`config.mk`:
```
export PLATFORM = asap7
export DESIGN_NAME = floating_point_tlast_tuser_seq
export DESIGN_NICKNAME = d
export VERILOG_FILES = /design/src/rtl/floating_point_tlast_tuser_pkg.sv /design/src/rtl/floating_point_tlast_tuser_skid2.sv /design/src/rtl/floating_point_tlast_tuser_seq.sv
export SDC_FILE = /design/constraint.sdc
export NUM_CORES = 1
export LEC_CHECK = 0
export BUFFER_PORTS_ARGS = -buffer_cell BUFx4_ASAP7_75t_R
export CAP_MARGIN = 0
export CORE_MARGIN = 1
export CORE_UTILIZATION = 35
export CORNER = WC
export CTS_CLUSTER_SIZE = 14
export DETAILED_ROUTE_END_ITERATION = 16
export PLACE_DENSITY = 0.65
export SETUP_SLACK_MARGIN = 10.0
export SLEW_MARGIN = 0
export SYNTH_ARGS = -nofsm -noshare
export SYNTH_HDL_FRONTEND = slang
export SYNTH_SLANG_ARGS = --single-unit
```
`constraint.sdc`:
```
# times in ps, capacitances in fF
create_clock -name clk -period 810 [get_ports clk]
set_clock_uncertainty 5 [all_clocks]
set_input_delay 40.5 -clock clk [delete_from_list [all_inputs] [get_ports clk]]
set_output_delay 40.5 -clock clk [all_outputs]
set_load 2 [all_outputs]
```
`src/rtl/floating_point_tlast_tuser_pkg.sv`:
```
// Shared types and default sizes for the tlast/tuser sideband ROM sequencer.
package floating_point_tlast_tuser_pkg;

   localparam int unsigned DEF_ADDR_W = 4;
   localparam int unsigned DEF_DATA_W = 8;
   localparam int unsigned DEF_DEPTH  = 10;

   typedef enum logic [1:0] {
      IDLE  = 2'd0,
      RUN   = 2'd1,
      DRAIN = 2'd2
   } seq_state_e;

   typedef struct packed {
      logic [DEF_DATA_W-1:0] tuser;
      logic                  tlast;
   } beat_t;

endpackage

```
`src/rtl/floating_point_tlast_tuser_skid2.sv`:
```
// Two-entry beat buffer: registered AXIS output stage plus one skid entry.
module floating_point_tlast_tuser_skid2 #(
   parameter int unsigned DATA_W = 8
) (
   input  logic              clk,
   input  logic              rst_n,
   input  logic              push,
   input  logic [DATA_W-1:0] push_tuser,
   input  logic              push_tlast,
   input  logic              m_axis_tready,
   output logic              m_axis_tvalid,
   output logic [DATA_W-1:0] m_axis_tuser,
   output logic              m_axis_tlast,
   output logic [1:0]        occ_c
);

   logic              skid_valid;
   logic [DATA_W-1:0] skid_tuser;
   logic              skid_tlast;
   logic              pop_c;

   assign pop_c = m_axis_tvalid & m_axis_tready;
   assign occ_c = 2'(m_axis_tvalid) + 2'(skid_valid);

   // The skid entry is always older than an incoming push, so it refills the output first.
   always_ff @(posedge clk or negedge rst_n) begin
      if (!rst_n) begin
         m_axis_tvalid <= 1'b0;
         m_axis_tuser  <= '0;
         m_axis_tlast  <= 1'b0;
         skid_valid    <= 1'b0;
         skid_tuser    <= '0;
         skid_tlast    <= 1'b0;
      end else if (pop_c) begin
         if (skid_valid) begin
            m_axis_tuser <= skid_tuser;
            m_axis_tlast <= skid_tlast;
            if (push) begin
               skid_tuser <= push_tuser;
               skid_tlast <= push_tlast;
            end else begin
               skid_valid <= 1'b0;
            end
         end else if (push) begin
            m_axis_tuser <= push_tuser;
            m_axis_tlast <= push_tlast;
         end else begin
            m_axis_tvalid <= 1'b0;
         end
      end else if (push) begin
         if (!m_axis_tvalid) begin
            m_axis_tvalid <= 1'b1;
            m_axis_tuser  <= push_tuser;
            m_axis_tlast  <= push_tlast;
         end else begin
            skid_valid <= 1'b1;
            skid_tuser <= push_tuser;
            skid_tlast <= push_tlast;
         end
      end
   end

endmodule

```
`src/rtl/floating_point_tlast_tuser_seq.sv`:
```
// Sweeps the sideband ROM and streams each byte as an AXIS beat (tuser), tlast on the final entry.
// FLOATING_POINT_TLAST_TUSER_SEQ_LOOP_EN: wrap the address and stream endlessly.
module floating_point_tlast_tuser_seq
   import floating_point_tlast_tuser_pkg::*;
#(
   parameter int unsigned DEPTH  = DEF_DEPTH,
   parameter int unsigned ADDR_W = DEF_ADDR_W,
   parameter int unsigned DATA_W = DEF_DATA_W
) (
   input  logic              clk,
   input  logic              rst_n,
   input  logic              start,
   output logic              busy,
   output logic              done,
   output logic [ADDR_W-1:0] rd_addr,
   input  logic [DATA_W-1:0] rom_dout,
   output logic              m_axis_tvalid,
   input  logic              m_axis_tready,
   output logic [DATA_W-1:0] m_axis_tuser,
   output logic              m_axis_tlast
);

   localparam logic [ADDR_W-1:0] LAST_ADDR = ADDR_W'(DEPTH - 1);

   seq_state_e        state_q, state_d;
   logic [ADDR_W-1:0] addr_d;
   logic              inflight_q, inflight_d;
   logic              infl_last_q, infl_last_d;
   logic              busy_d, done_d;
   logic [1:0]        occ_c;
   logic              pop_c, can_issue_c, addr_last_c;

   assign pop_c       = m_axis_tvalid & m_axis_tready;
   assign addr_last_c = (rd_addr == LAST_ADDR);
   // Issue only if the buffer can still absorb the byte even if the sink stalls forever.
   assign can_issue_c = (3'(occ_c) + 3'(inflight_q)) < (3'd2 + 3'(pop_c));

   always_comb begin
      state_d     = state_q;
      addr_d      = rd_addr;
      inflight_d  = 1'b0;
      infl_last_d = infl_last_q;
      busy_d      = busy;
      done_d      = pop_c & m_axis_tlast;
      case (state_q)
         IDLE: begin
            if (start) begin
               state_d = RUN;
               addr_d  = '0;
               busy_d  = 1'b1;
            end
         end
         RUN: begin
            if (can_issue_c) begin
               inflight_d  = 1'b1;
               infl_last_d = addr_last_c;
               if (addr_last_c) begin
`ifdef FLOATING_POINT_TLAST_TUSER_SEQ_LOOP_EN
                  addr_d = '0;
`else
                  state_d = DRAIN;
`endif
               end else begin
                  addr_d = rd_addr + ADDR_W'(1);
               end
            end
         end
         DRAIN: begin
            if (pop_c && m_axis_tlast) begin
               state_d = IDLE;
               busy_d  = 1'b0;
            end
         end
         default: state_d = IDLE;
      endcase
   end

   always_ff @(posedge clk or negedge rst_n) begin
      if (!rst_n) begin
         state_q     <= IDLE;
         rd_addr     <= '0;
         inflight_q  <= 1'b0;
         infl_last_q <= 1'b0;
         busy        <= 1'b0;
         done        <= 1'b0;
      end else begin
         state_q     <= state_d;
         rd_addr     <= addr_d;
         inflight_q  <= inflight_d;
         infl_last_q <= infl_last_d;
         busy        <= busy_d;
         done        <= done_d;
      end
   end

   floating_point_tlast_tuser_skid2 #(.DATA_W(DATA_W)) u_skid (
      .clk          (clk),
      .rst_n        (rst_n),
      .push         (inflight_q),
      .push_tuser   (rom_dout),
      .push_tlast   (infl_last_q),
      .m_axis_tready(m_axis_tready),
      .m_axis_tvalid(m_axis_tvalid),
      .m_axis_tuser (m_axis_tuser),
      .m_axis_tlast (m_axis_tlast),
      .occ_c        (occ_c)
   );

endmodule

```
`asap7_excerpts/config.mk`:
```
# Some lines of asap7/config.mk
# A value set with ?= is a default, which the design's own settings replace.
export DONT_USE_CELLS          = *x1p*_ASAP7* *xp*_ASAP7*
export DONT_USE_CELLS          += SDF* ICG*
export IO_PLACER_H             ?= M4
export IO_PLACER_V             ?= M5
export PLACE_DENSITY ?= 0.60
export MIN_ROUTING_LAYER       ?= M2
export MIN_CLK_ROUTING_LAYER   ?= M4
export MAX_ROUTING_LAYER       ?= M7
```
`asap7_excerpts/tech.lef`:
```
# Some lines of asap7/lef/asap7_tech_1x_201209.lef
LAYER M1
  TYPE ROUTING ;
  DIRECTION VERTICAL ;
  PITCH 0.036 ;
  WIDTH 0.018 ;
END M1
LAYER M2
  TYPE ROUTING ;
  DIRECTION HORIZONTAL ;
  WIDTH 0.018 ;
  PITCH 0.045 0.036 ;
END M2
LAYER M3
  TYPE ROUTING ;
  DIRECTION VERTICAL ;
  PITCH 0.036 ;
  WIDTH 0.018 ;
END M3
LAYER M4
  TYPE ROUTING ;
  DIRECTION HORIZONTAL ;
  PITCH 0.048 ;
  WIDTH 0.024 ;
END M4
LAYER M5
  TYPE ROUTING ;
  DIRECTION VERTICAL ;
  PITCH 0.048 ;
  WIDTH 0.024 ;
END M5
LAYER M6
  TYPE ROUTING ;
  DIRECTION HORIZONTAL ;
  PITCH 0.064 ;
  WIDTH 0.032 ;
END M6
LAYER M7
  TYPE ROUTING ;
  DIRECTION VERTICAL ;
  PITCH 0.064 ;
  WIDTH 0.032 ;
  TYPE ROUTING ;
  DIRECTION VERTICAL ;
END M7
# Some lines of asap7/lef/asap7sc7p5t_28_R_1x_220121a.lef
SITE asap7sc7p5t
  CLASS CORE ;
  SIZE 0.054 BY 0.270 ;
END asap7sc7p5t
```
`asap7_excerpts/setRC.tcl`:
```
# Some lines of asap7/setRC.tcl
# kohm/um and fF/um, for estimates until the routed wires are extracted.
set_layer_rc -layer M2 -resistance 4.62311E-02 -capacitance 1.84542E-01
set_layer_rc -layer M3 -resistance 3.63251E-02 -capacitance 1.53955E-01
set_layer_rc -layer M4 -resistance 2.03083E-02 -capacitance 1.89434E-01
set_layer_rc -layer M5 -resistance 1.93005E-02 -capacitance 1.71593E-01
set_layer_rc -layer M6 -resistance 1.18619E-02 -capacitance 1.76146E-01
set_layer_rc -layer M7 -resistance 1.25311E-02 -capacitance 1.47030E-01
set_wire_rc -signal -resistance 3.23151E-02 -capacitance 1.73323E-01
set_wire_rc -clock -resistance 5.13971E-02 -capacitance 1.44549E-01
```
`asap7_excerpts/cells.lib`:
```
/* Excerpt of the cell library that the flow read, with its values unchanged. It holds, for a
   selection of cell families, the type with the most instances after synthesis (run 1). Some cells
   of the worst setup path after synthesis (run 1) are included. Some of that path's arcs have their
   delay table, with only the index points near the path's slews and loads. Of an arc's conditions,
   only those that set its delay on the path are kept. Units and nominal conditions, the same in
   each file, are given once. Other cells, attributes and tables are omitted. */
/* asap7/lib/NLDM/asap7sc7p5t_AO_RVT_SS_nldm_211120.lib.gz */
library (asap7sc7p5t_AO_RVT_SS_nldm_211120) {
  delay_model : table_lookup;
  capacitive_load_unit (1,ff);
  leakage_power_unit : "1pW";
  time_unit : "1ps";
  voltage_unit : "1V";
  input_threshold_pct_fall : 50;
  input_threshold_pct_rise : 50;
  nom_temperature : 100;
  nom_voltage : 0.63;
  output_threshold_pct_fall : 50;
  output_threshold_pct_rise : 50;
  slew_lower_threshold_pct_fall : 10;
  slew_lower_threshold_pct_rise : 10;
  slew_upper_threshold_pct_fall : 90;
  slew_upper_threshold_pct_rise : 90;
  operating_conditions (PVT_0P63V_100C) {
    process : 1;
    temperature : 100;
    voltage : 0.63;
  }
  lu_table_template (delay_template_7x7_x1) {
    variable_1 : input_net_transition;
    variable_2 : total_output_net_capacitance;
  }
  cell (AO22x2_ASAP7_75t_R) {
    area : 0.1458;
    pin (Y) {
      direction : output;
      function : "(A1 * A2) + (B1 * B2)";
      timing () {
        related_pin : "B2";
        timing_sense : positive_unate;
        timing_type : combinational;
        when : "(!A1 * A2 * B1)";
        cell_fall (delay_template_7x7_x1) {
          index_1 ("20, 40");
          index_2 ("1.44, 2.88");
          values ( \
            "42.321, 47.6936", \
            "48.5419, 53.9151" \
          );
        }
      }
    }
    pin (A1) {
      direction : input;
      capacitance : 0.470834;
      rise_capacitance : 0.470834;
      fall_capacitance : 0.46931;
    }
    pin (A2) {
      direction : input;
      capacitance : 0.516788;
      rise_capacitance : 0.513191;
      fall_capacitance : 0.516788;
    }
    pin (B1) {
      direction : input;
      capacitance : 0.504317;
      rise_capacitance : 0.504317;
      fall_capacitance : 0.497997;
    }
    pin (B2) {
      direction : input;
      capacitance : 0.543511;
      rise_capacitance : 0.543511;
      fall_capacitance : 0.543232;
    }
  }
}
/* asap7/lib/NLDM/asap7sc7p5t_INVBUF_RVT_SS_nldm_220122.lib.gz */
library (asap7sc7p5t_INVBUF_RVT_SS_nldm_211120) {
  lu_table_template (delay_template_7x7_x1) {
    variable_1 : input_net_transition;
    variable_2 : total_output_net_capacitance;
  }
  cell (INVx1_ASAP7_75t_R) {
    area : 0.04374;
    leakage_power () {
      value : 707.158;
    }
    pin (Y) {
      direction : output;
      function : "!A";
    }
    pin (A) {
      direction : input;
      capacitance : 0.578766;
      rise_capacitance : 0.578766;
      fall_capacitance : 0.578112;
    }
  }
  cell (INVx2_ASAP7_75t_R) {
    area : 0.05832;
    pin (Y) {
      direction : output;
      function : "!A";
      timing () {
        related_pin : "A";
        timing_sense : negative_unate;
        timing_type : combinational;
        cell_fall (delay_template_7x7_x1) {
          index_1 ("40, 80");
          index_2 ("2.88, 5.76, 11.52");
          values ( \
            "22.8326, 31.5101, 45.5291", \
            "31.2309, 43.3065, 60.842" \
          );
        }
      }
    }
    pin (A) {
      direction : input;
      capacitance : 1.10936;
      rise_capacitance : 1.10936;
      fall_capacitance : 1.10765;
    }
  }
}
/* asap7/lib/NLDM/asap7sc7p5t_OA_RVT_SS_nldm_211120.lib.gz */
library (asap7sc7p5t_OA_RVT_SS_nldm_211120) {
  lu_table_template (delay_template_7x7_x1) {
    variable_1 : input_net_transition;
    variable_2 : total_output_net_capacitance;
  }
  cell (OA211x2_ASAP7_75t_R) {
    area : 0.11664;
    pin (Y) {
      direction : output;
      function : "(A1 * B * C) + (A2 * B * C)";
      timing () {
        related_pin : "C";
        timing_sense : positive_unate;
        timing_type : combinational;
        when : "(A1 * A2 * B)";
        cell_fall (delay_template_7x7_x1) {
          index_1 ("20, 40");
          index_2 ("1.44, 2.88");
          values ( \
            "60.2558, 66.5479", \
            "67.6786, 73.9354" \
          );
        }
      }
    }
    pin (A1) {
      direction : input;
      capacitance : 0.452518;
      rise_capacitance : 0.450054;
      fall_capacitance : 0.452518;
    }
    pin (A2) {
      direction : input;
      capacitance : 0.481403;
      rise_capacitance : 0.481403;
      fall_capacitance : 0.480953;
    }
    pin (B) {
      direction : input;
      capacitance : 0.364942;
      rise_capacitance : 0.364942;
      fall_capacitance : 0.359935;
    }
    pin (C) {
      direction : input;
      capacitance : 0.375156;
      rise_capacitance : 0.375156;
      fall_capacitance : 0.368269;
    }
  }
  cell (OA21x2_ASAP7_75t_R) {
    area : 0.10206;
    leakage_power () {
      value : 2495.68;
    }
    pin (Y) {
      direction : output;
      function : "(A1 * B) + (A2 * B)";
    }
    pin (A1) {
      direction : input;
      capacitance : 0.513005;
      rise_capacitance : 0.508331;
      fall_capacitance : 0.513005;
    }
    pin (A2) {
      direction : input;
      capacitance : 0.542924;
      rise_capacitance : 0.542924;
      fall_capacitance : 0.542145;
    }
    pin (B) {
      direction : input;
      capacitance : 0.531608;
      rise_capacitance : 0.531608;
      fall_capacitance : 0.525547;
    }
  }
  cell (OAI22x1_ASAP7_75t_R) {
    area : 0.1458;
    pin (Y) {
      direction : output;
      function : "(!A1 * !A2) + (!B1 * !B2)";
      timing () {
        related_pin : "A2";
        timing_sense : negative_unate;
        timing_type : combinational;
        when : "(!A1 * B1 * !B2)";
        cell_rise (delay_template_7x7_x1) {
          index_1 ("20, 40, 80");
          index_2 ("0.72, 1.44");
          values ( \
            "19.7373, 24.5954", \
            "24.9835, 30.7957", \
            "31.8935, 39.5058" \
          );
        }
      }
    }
    pin (A1) {
      direction : input;
      capacitance : 0.986373;
      rise_capacitance : 0.978498;
      fall_capacitance : 0.986373;
    }
    pin (A2) {
      direction : input;
      capacitance : 1.12479;
      rise_capacitance : 1.12479;
      fall_capacitance : 1.12278;
    }
    pin (B1) {
      direction : input;
      capacitance : 0.900174;
      rise_capacitance : 0.900174;
      fall_capacitance : 0.897666;
    }
    pin (B2) {
      direction : input;
      capacitance : 1.03847;
      rise_capacitance : 1.03847;
      fall_capacitance : 1.02743;
    }
  }
}
/* asap7/lib/NLDM/asap7sc7p5t_SEQ_RVT_SS_nldm_220123.lib */
library (asap7sc7p5t_SEQ_RVT_SS_nldm_220123) {
  lu_table_template (delay_template_7x7) {
    variable_1 : input_net_transition;
    variable_2 : total_output_net_capacitance;
  }
  cell (DFFASRHQNx1_ASAP7_75t_R) {
    area : 0.37908;
    leakage_power () {
      value : 4004.39;
    }
    pin (QN) {
      direction : output;
      function : "IQN";
      timing () {
        related_pin : "CLK";
        timing_sense : non_unate;
        timing_type : rising_edge;
        cell_rise (delay_template_7x7) {
          index_1 ("5, 10");
          index_2 ("2.88, 5.76");
          values ( \
            "97.0244, 119.339", \
            "98.8772, 121.191" \
          );
        }
      }
    }
    pin (CLK) {
      direction : input;
      capacitance : 0.433982;
      rise_capacitance : 0.433982;
      fall_capacitance : 0.433396;
    }
    pin (D) {
      direction : input;
      capacitance : 0.527811;
      rise_capacitance : 0.527811;
      fall_capacitance : 0.521693;
    }
    pin (RESETN) {
      direction : input;
      capacitance : 0.704025;
      rise_capacitance : 0.704025;
      fall_capacitance : 0.701066;
    }
    pin (SETN) {
      direction : input;
      capacitance : 1.02641;
      rise_capacitance : 1.02641;
      fall_capacitance : 1.0259;
    }
    ff (IQN,IQNN) {
      clear : "!SETN";
      clocked_on : "CLK";
      next_state : "!D";
      preset : "!RESETN";
    }
  }
}
/* asap7/lib/NLDM/asap7sc7p5t_SIMPLE_RVT_SS_nldm_211120.lib.gz */
library (asap7sc7p5t_SIMPLE_RVT_SS_nldm_211120) {
  lu_table_template (delay_template_7x7_x1) {
    variable_1 : input_net_transition;
    variable_2 : total_output_net_capacitance;
  }
  cell (NAND2x1_ASAP7_75t_R) {
    area : 0.08748;
    leakage_power () {
      value : 1019.9;
    }
    pin (Y) {
      direction : output;
      function : "(!A) + (!B)";
    }
    pin (A) {
      direction : input;
      capacitance : 0.924899;
      rise_capacitance : 0.924899;
      fall_capacitance : 0.89242;
    }
    pin (B) {
      direction : input;
      capacitance : 0.924444;
      rise_capacitance : 0.924352;
      fall_capacitance : 0.924444;
    }
  }
  cell (OR4x1_ASAP7_75t_R) {
    area : 0.10206;
    pin (Y) {
      direction : output;
      function : "(A) + (B) + (C) + (D)";
      timing () {
        related_pin : "C";
        timing_sense : positive_unate;
        timing_type : combinational;
        cell_fall (delay_template_7x7_x1) {
          index_1 ("20, 40");
          index_2 ("0.72, 1.44, 2.88, 5.76");
          values ( \
            "58.7006, 65.0076, 75.1061, 91.827", \
            "62.1578, 68.4598, 78.5703, 95.2756" \
          );
        }
      }
    }
    pin (A) {
      direction : input;
      capacitance : 0.553988;
      rise_capacitance : 0.553988;
      fall_capacitance : 0.55117;
    }
    pin (B) {
      direction : input;
      capacitance : 0.50988;
      rise_capacitance : 0.503481;
      fall_capacitance : 0.50988;
    }
    pin (C) {
      direction : input;
      capacitance : 0.505853;
      rise_capacitance : 0.497947;
      fall_capacitance : 0.505853;
    }
    pin (D) {
      direction : input;
      capacitance : 0.524946;
      rise_capacitance : 0.515291;
      fall_capacitance : 0.524946;
    }
  }
}
```
==> Use of the excerpt's cells after synthesis (run 1) <==
{ "synth_cell_usage": {"columns": ["lib_cell", "n", "total_area_um2"], "rows": [
  ["DFFASRHQNx1", 30, 11.372],
  ["INVx1", 21, 0.919],
  ["NAND2x1", 20, 1.750],
  ["OA21x2", 15, 1.531],
  ["OA211x2", 11, 1.283],
  ["OR4x1", 2, 0.204],
  ["INVx2", 2, 0.117],
  ["AO22x2", 1, 0.146],
  ["OAI22x1", 1, 0.146],
  ["types not in the excerpt (17)", 50, 5.220],
  ["all cells", 153, 22.686]
]} }

==> Worst setup path after synthesis (run 1), arc by arc <==
Ideal clock, no wire load.
{ "synth_path_start": {"path_kind": "reg2reg", "launch_clock_arrival_ps": 0.0} }
{ "synth_path_arcs": {"columns": ["lib_cell", "arc", "edges", "input_transition_ps", "load_cap_fF", "cell_delay_ps", "t_out_ps"], "rows": [
  ["DFFASRHQNx1", "CLK -> QN", "rise -> rise", 0.0, 3.96, 103.6, 103.6],
  ["INVx2", "A -> Y", "rise -> fall", 76.7, 3.02, 31.1, 134.7],
  ["OR4x1", "C -> Y", "fall -> fall", 33.0, 2.12, 72.0, 206.7],
  ["AO22x2", "B2 -> Y", "fall -> fall", 37.0, 2.63, 52.0, 258.7],
  ["OA211x2", "C -> Y", "fall -> fall", 24.8, 1.12, 60.7, 319.4],
  ["OAI22x1", "A2 -> Y", "fall -> rise", 22.9, 0.53, 19.2, 338.6]
]} }
{ "synth_capture": {"t_arrival_ps": 338.6, "required_ps": 764.7, "path_slack_ps": 426.2} }

==> results_dict.tcl, run 1 <==
set metrics [dict create \
    status "finished clean" \
    yosys_warnings 1 \
    hold_viol_final 0 \
    p_leak_nw 256 \
    post-route-period-util_pct 52.0 \
    hp-start "start" \
    via_per_inst 5.55 \
    cp.arrival_ps 457 \
    initial_core_util_pct 36.3 \
    reg2reg_setup_slack_ps 389 \
    dr_wl_m4_um 37 \
    grt_pass1_vias 1414 \
    min_to "state_q[0]" \
    grt_pass1_wl_um 639 \
    track_usage_pct 4.98 \
    finalSetupTns_ps 0 \
    wirelength_um 380 \
    path_class "flip-flop to flip-flop" \
    drt_iter0_markers 42 \
    cp-start-kind "flip-flop" \
    crit_chain "OR3x1, OA211x2, AOI21x1" \
    cts_made_buffers 5 \
    core_area_um2 62.6 \
    ys_ff_latch 30 \
    die_y_um 10.1 \
    synth_cell_types 26 \
    io_pins 28 \
    clkSlewWorstSetupHoldPaths_ps 45 \
    first_pass_iters 4 \
    wl_m2_um 151 \
    clockRootBuffer "BUFx2" \
    ant_nets 0 \
    vias 1531 \
    slowest_delay_ps 140 \
    postSynthAreaPerCell_um2 0.148 \
    cp_slowest_cell "DFFASRHQNx1" \
    rsz0062_at_grt "no" \
    cts_sinks 30 \
    slew_headroom_pct 30.9 \
    gp_congestion 0.520 \
    ir_worst_vdd_uv 1570 \
    drv_slew 0 \
    fillerInstances 347 \
    port_buffers 27 \
    overflow 0 \
    dr_wl_m3_um 177 \
    clock_tree.buffer_depth 2 \
    n_antenna_cell 0 \
    max_cap_viol_count 0 \
    seq_area_frac_synth_pct 50.1 \
    period_minus_slack_ps 421 \
    fp.dieW_um 10.1 \
    required_ps 845 \
    grt_max_degree 26 \
    tightest_slew_ps 221 \
    setup_viol 0 \
    route.detailed.drc 0 \
    power_density_nw_per_um2 7050 \
    reg2reg_depth 3 \
    avgRoutedWirePerCell_um 1.38 \
    cts_tree "built" \
    syn-cell-area_um2 22.7 \
    layout.nets 229 \
    insertion_delay_ps 74 \
    h-tree-depth 2 \
    synthCells 153 \
    worstReg2RegStart "u_skid.m_axis_tvalid" \
    timing.rr.end "u_skid.m_axis_tuser[0]" \
    hold_path_depth 2 \
    holdWs_ps 19.0 \
    syn_to_final_growth_pct 27.6 \
    max_freq_mhz 2370 \
    dieArea_um2 101 \
    placementRows 29 \
    drive_gt1_share_pct 38.5 \
    crit_path_end_kind "flip-flop" \
    path_max_fanout 18 \
    hold_class "input port to flip-flop" \
    hpwl_um 265 \
]
[sequential cells by signal, indices dropped and copies added, names as in the netlist]
name,flops
busy,1
done,1
infl_last_q,1
inflight_q,1
rd_addr,4
state_q,2
u_skid.m_axis_tlast,1
u_skid.m_axis_tuser,8
u_skid.m_axis_tvalid,1
u_skid.skid_tlast,1
u_skid.skid_tuser,8
u_skid.skid_valid,1
[repair_timing]
item                                    CTS  global route
setup buffers                             0             0
endpoints found under the setup margin    0             0
resized for setup                         0             0
endpoints found under the hold margin    34             5
hold buffers                              8             5
[layout make-up]
class                           count  area [um^2]  area share [%]
Inverter                           24         1.11            3.83
Timing Repair Buffer               40         3.70            12.8
Multi-Input combinational cell     86         8.94            30.9
Tap cell                           58         1.69            5.84
Sequential cell                    30         11.4            39.3
Tie cell                           30         1.31            4.53
Clock buffer                        8        0.816            2.82
[per-layer routing]
layer  part of all wire (%)  vias up  track usage (%)
M7                        0        -                0
M6                        0        0                0
M5                      3.4        0             2.13
M4                      9.7       18             2.41
M3                       47       67             9.08
M2                       40      850             10.9
M1                        -      596                -
[cells in the mapped netlist]
cell type / count / share of area (%)
DFFASRHQNx1: 30 / 50
INVx1: 21 / 4.0
NAND2x1: 20 / 7.7
OA21x2: 15 / 6.7
AOI21x1: 12 / 6.2
OA211x2: 11 / 5.7
AO21x1: 6 / 2.3
BUFx2: 4 / 1.3
BUFx3: 4 / 1.5
BUFx6f: 4 / 2.6
OR3x1: 4 / 1.5
OAI21x1: 3 / 1.5
AND3x1: 2 / 0.77
INVx2: 2 / 0.51
NOR2x1: 2 / 0.77
OR2x2: 2 / 0.77
OR4x1: 2 / 0.90
AND2x2: 1 / 0.39
AO22x2: 1 / 0.64
AO32x1: 1 / 0.51
INVx3: 1 / 0.32
NAND2x2: 1 / 0.64
OA31x2: 1 / 0.96
OAI22x1: 1 / 0.64
TIEHIx1: 1 / 0.19
XNOR2x2: 1 / 0.71
[worst max-delay path, delay by kind of cell (launching register included)]
| family | cells | cell delay, ps |
|---|---|---|
| flops | 1 | 140 |
| simple gates | 1 | 132 |
| compound gates | 2 | 108 |
[metrics by stage]
step	instance area (um^2)	setup WS, ps	util [%]	std cells	total power, mW
4_1_cts	28.6	390	45.7	271	0.205
3_5_place_dp	27.2	398	43.4	255	0.180
2_1_floorplan	24.0	426	-	182	0.164
5_1_grt	28.9	372	46.2	276	0.213
6_report	28.9	389	46.2	276	0.204
3_3_place_gp	27.2	403	43.4	255	0.180
[logic make-up after synthesis]
kind of cell / Yosys count / share of synthesized area, %
compound gates: 51 / 25.2
buf+inv: 36 / 10.3
simple gates: 34 / 13.5
flops: 30 / 50.1
xor+xnor: 1 / 0.707
other cells: 1 / 0.193
[report_power, final]
| group | switching (mW) | internal (mW) | total (mW) |
|---|---|---|---|
| logic | 0.0492 | 0.0538 | 0.103 |
| registers | 0.0166 | 0.0599 | 0.0765 |
| clock network | 0.0113 | 0.0131 | 0.0244 |
[cells in the final DEF (no fill, tap or decap)]
master / Yosys / layout
TIEHIx1: 1 / 30
AOI21x1: 12 / 12
OR4x1: 2 / 2
AO22x2: 1 / 1
INVx3: 1 / 1
OA211x2: 11 / 11
OA21x2: 15 / 15
OR3x1: 4 / 4
OAI21x1: 3 / 3
BUFx2: 4 / 19
NOR2x1: 2 / 2
OA31x2: 1 / 1
BUFx8: 0 / 1
AND3x1: 2 / 2
AND2x2: 1 / 1
NAND2x2: 1 / 1
OR2x2: 2 / 2
INVx1: 21 / 21
NAND2x1: 20 / 20
BUFx10: 0 / 1
AO21x1: 6 / 6
DFFASRHQNx1: 30 / 30
OAI22x1: 1 / 1
INVx2: 2 / 2
XNOR2x2: 1 / 1
AO32x1: 1 / 1
BUFx4: 0 / 27
[worst max path at each step]
stage                               from                     end  slack [ps]
floorplan                     rd_addr[1]              rd_addr[1]         426
global placement    u_skid.m_axis_tvalid  u_skid.m_axis_tuser[5]         403
detailed placement  u_skid.m_axis_tvalid  u_skid.m_axis_tuser[5]         398
CTS                 u_skid.m_axis_tvalid  u_skid.m_axis_tuser[1]         390
global route        u_skid.m_axis_tvalid  u_skid.m_axis_tuser[1]         372
finish              u_skid.m_axis_tvalid  u_skid.m_axis_tuser[0]         389
No activity file was read; power rests on OpenSTA's default activity.
==> inputs of run 2 (changes only) <==
--- a/config.mk
+++ b/config.mk
@@ -12,7 +12,7 @@
 export CORNER = WC
 export CTS_CLUSTER_SIZE = 14
 export DETAILED_ROUTE_END_ITERATION = 16
-export PLACE_DENSITY = 0.65
+export PLACE_DENSITY = 0.67
 export SETUP_SLACK_MARGIN = 10.0
 export SLEW_MARGIN = 0
 export SYNTH_ARGS = -nofsm -noshare
==> constraint.sdc (replaced) <==
# times in ps, capacitances in fF
create_clock -name clk -period 350 [get_ports clk]
set_clock_uncertainty 5 [all_clocks]
set_input_delay 17.5 -clock clk [delete_from_list [all_inputs] [get_ports clk]]
set_output_delay 17.5 -clock clk [all_outputs]
set_load 2 [all_outputs]
==> results_dict.tcl, run 2 (synthesized netlist as in run 1, its figures left out) <==
set metrics [dict create \
    crit_path_end_kind "flip-flop" \
    drv_slew 0 \
    p_leak_nw 321 \
    cp-start-kind "flip-flop" \
    power_density_nw_per_um2 17100 \
    status "complete, but fails checks" \
    slowest_delay_ps 122 \
    fillerInstances 350 \
    p_comb_share_pct 59.3 \
    max_cap_viol_count 0 \
    crit_start "u_skid.m_axis_tvalid" \
    wl_m2_um 165 \
    insertion_delay_ps 78 \
    dieArea_um2 101 \
    path_class "flip-flop to flip-flop" \
    first_pass_iters 2 \
    crit_chain "BUFx3, OR3x1, BUFx6f, OA211x2, AOI21x1" \
    p_switching_mw 0.206 \
    final_cell_mix "BUFx2 (46), DFFASRHQNx1 (30), TIEHIx1 (30)" \
    ir_worst_vdd_uv 3870 \
    hpwl_um 300 \
    grt_max_degree 31 \
    period_minus_slack_ps 374 \
    cts_made_buffers 5 \
    layout.nets 266 \
    grt_pass1_vias 1643 \
    reg2reg_depth 5 \
    ant_nets 0 \
    die_y_um 10.1 \
    reg2reg_setup_slack_ps -24 \
    power.internal_mw 0.352 \
    route.detailed.drc 0 \
    dr_wl_m3_um 211 \
    clockRootBuffer "BUFx2" \
    fp.dieW_um 10.1 \
    via_per_inst 5.40 \
    max_freq_mhz 2670 \
    wirelength_um 436 \
    min_to "u_skid.skid_tuser[1]" \
    gp_congestion 0.517 \
    crit_family "flip-flops" \
    cp.arrival_ps 417 \
    worstReg2RegStart "u_skid.m_axis_tvalid" \
    hold_viol_final 0 \
    slew_headroom_pct 35.2 \
    switching_share_pct 36.9 \
    power.share.clock_pct 10.7 \
    seqPwrFrac_pct 30.0 \
    hold_path_depth 3 \
    vias 1690 \
    io_pins 28 \
    reg_top3 "u_skid.m_axis_tuser (8), u_skid.skid_tuser (8), rd_addr (4)" \
    setup_viol 25 \
    hold_class "input port to flip-flop" \
    placementRows 29 \
    clkSlewWorstSetupHoldPaths_ps 51 \
    clock_tree.buffer_depth 2 \
    dr_wl_m4_um 45 \
    path_max_fanout 8 \
    tightest_slew_ps 207 \
    total_power_mw 0.558 \
    rsz0062_at_grt "yes" \
    drive_gt1_share_pct 49.8 \
    path_buf_inv 2 \
    final_common_cell "BUFx2" \
    overflow 0 \
    h-tree-depth 2 \
    required_ps 392 \
    track_usage_pct 5.78 \
    n_antenna_cell 0 \
    core_area_um2 62.6 \
    cts_sinks 30 \
    avgRoutedWirePerCell_um 1.39 \
    drt_iter0_markers 29 \
    initial_core_util_pct 36.3 \
    syn_to_final_growth_pct 44.1 \
    violations "setup timing" \
    final_util_pct 52.2 \
    post-route-period-util_pct 107 \
    worst_slack_ps -24.3 \
    cp_slowest_cell "DFFASRHQNx1" \
    grt_pass1_wl_um 730 \
    cts_tree "built" \
    port_buffers 27 \
    timing.rr.end "u_skid.m_axis_tuser[5]" \
    hp-start "rom_dout[1]" \
]
-- run 2: power groups by stage --
stage	Clock [mW]	Combinational (mW)	Sequential, mW
global route	0.0634	0.347	0.170
detailed placement	0	0.293	0.168
global placement	0	0.291	0.167
floorplan	0	0.225	0.166
finish	0.0598	0.331	0.167
CTS	0.0606	0.320	0.166
-- run 2: area by class of cell --
cell class | instances | area, um^2 | area share, %
flip-flops and latches | 30 | 11.4 | 34.8
clock inverters | 1 | 0.0729 | 0.223
well taps | 58 | 1.69 | 5.17
tie cells | 30 | 1.31 | 4.01
repair buffers | 77 | 6.98 | 21.4
inverters | 24 | 1.14 | 3.48
clock buffers | 7 | 0.773 | 2.36
multi-input cells | 86 | 9.35 | 28.6
-- run 2: worst max path at each step --
stage | end | cells after the start
after floorplan | rd_addr[1] | 5
after global placement | rd_addr[1] | 5
after detailed placement | rd_addr[1] | 5
after CTS | rd_addr[1] | 5
after global routing | u_skid.m_axis_tuser[5] | 5
final | u_skid.m_axis_tuser[5] | 5
-- run 2: metal layers --
| metal | vias up | track usage [%] | part of all wire, % |
|---|---|---|---|
| M1 | 670 | - | - |
| M2 | 923 | 12.3 | 38 |
| M7 | - | 0 | 0 |
| M4 | 16 | 2.61 | 10 |
| M5 | 0 | 2.30 | 3.0 |
| M6 | 0 | 0 | 0 |
| M3 | 81 | 11.1 | 48 |
-- run 2: worst min-delay path, delay by kind of cell --
| kind | cells | cell delay (ps) |
|---|---|---|
| buffers and inverters | 2 | 62 |
| AOI/OAI and AO/OA | 1 | 36 |
-- run 2: what timing repair did --
action	in CTS	in global routing
setup endpoints to repair	25	26
hold buffers	16	3
gates resized for setup	9	4
cloned	1	0
endpoints found under the hold margin	44	3
setup buffers	6	4
pin swaps	5	1
-- run 2: per-stage QoR --
step	instance area (um^2)	TNS (ps)	std cells	hold WS (ps)	worst slack, ps
after global placement	29.1	-70.5	275	42.6	-17.2
after floorplan	24.5	-33.1	182	-15.7	-29.7
after detailed placement	29.1	-165	275	42.7	-23.2
after CTS	32.0	-329	306	1.40	-21.9
after global routing	32.7	-618	313	1.24	-33.2
final	32.7	-404	313	5.64	-24.3
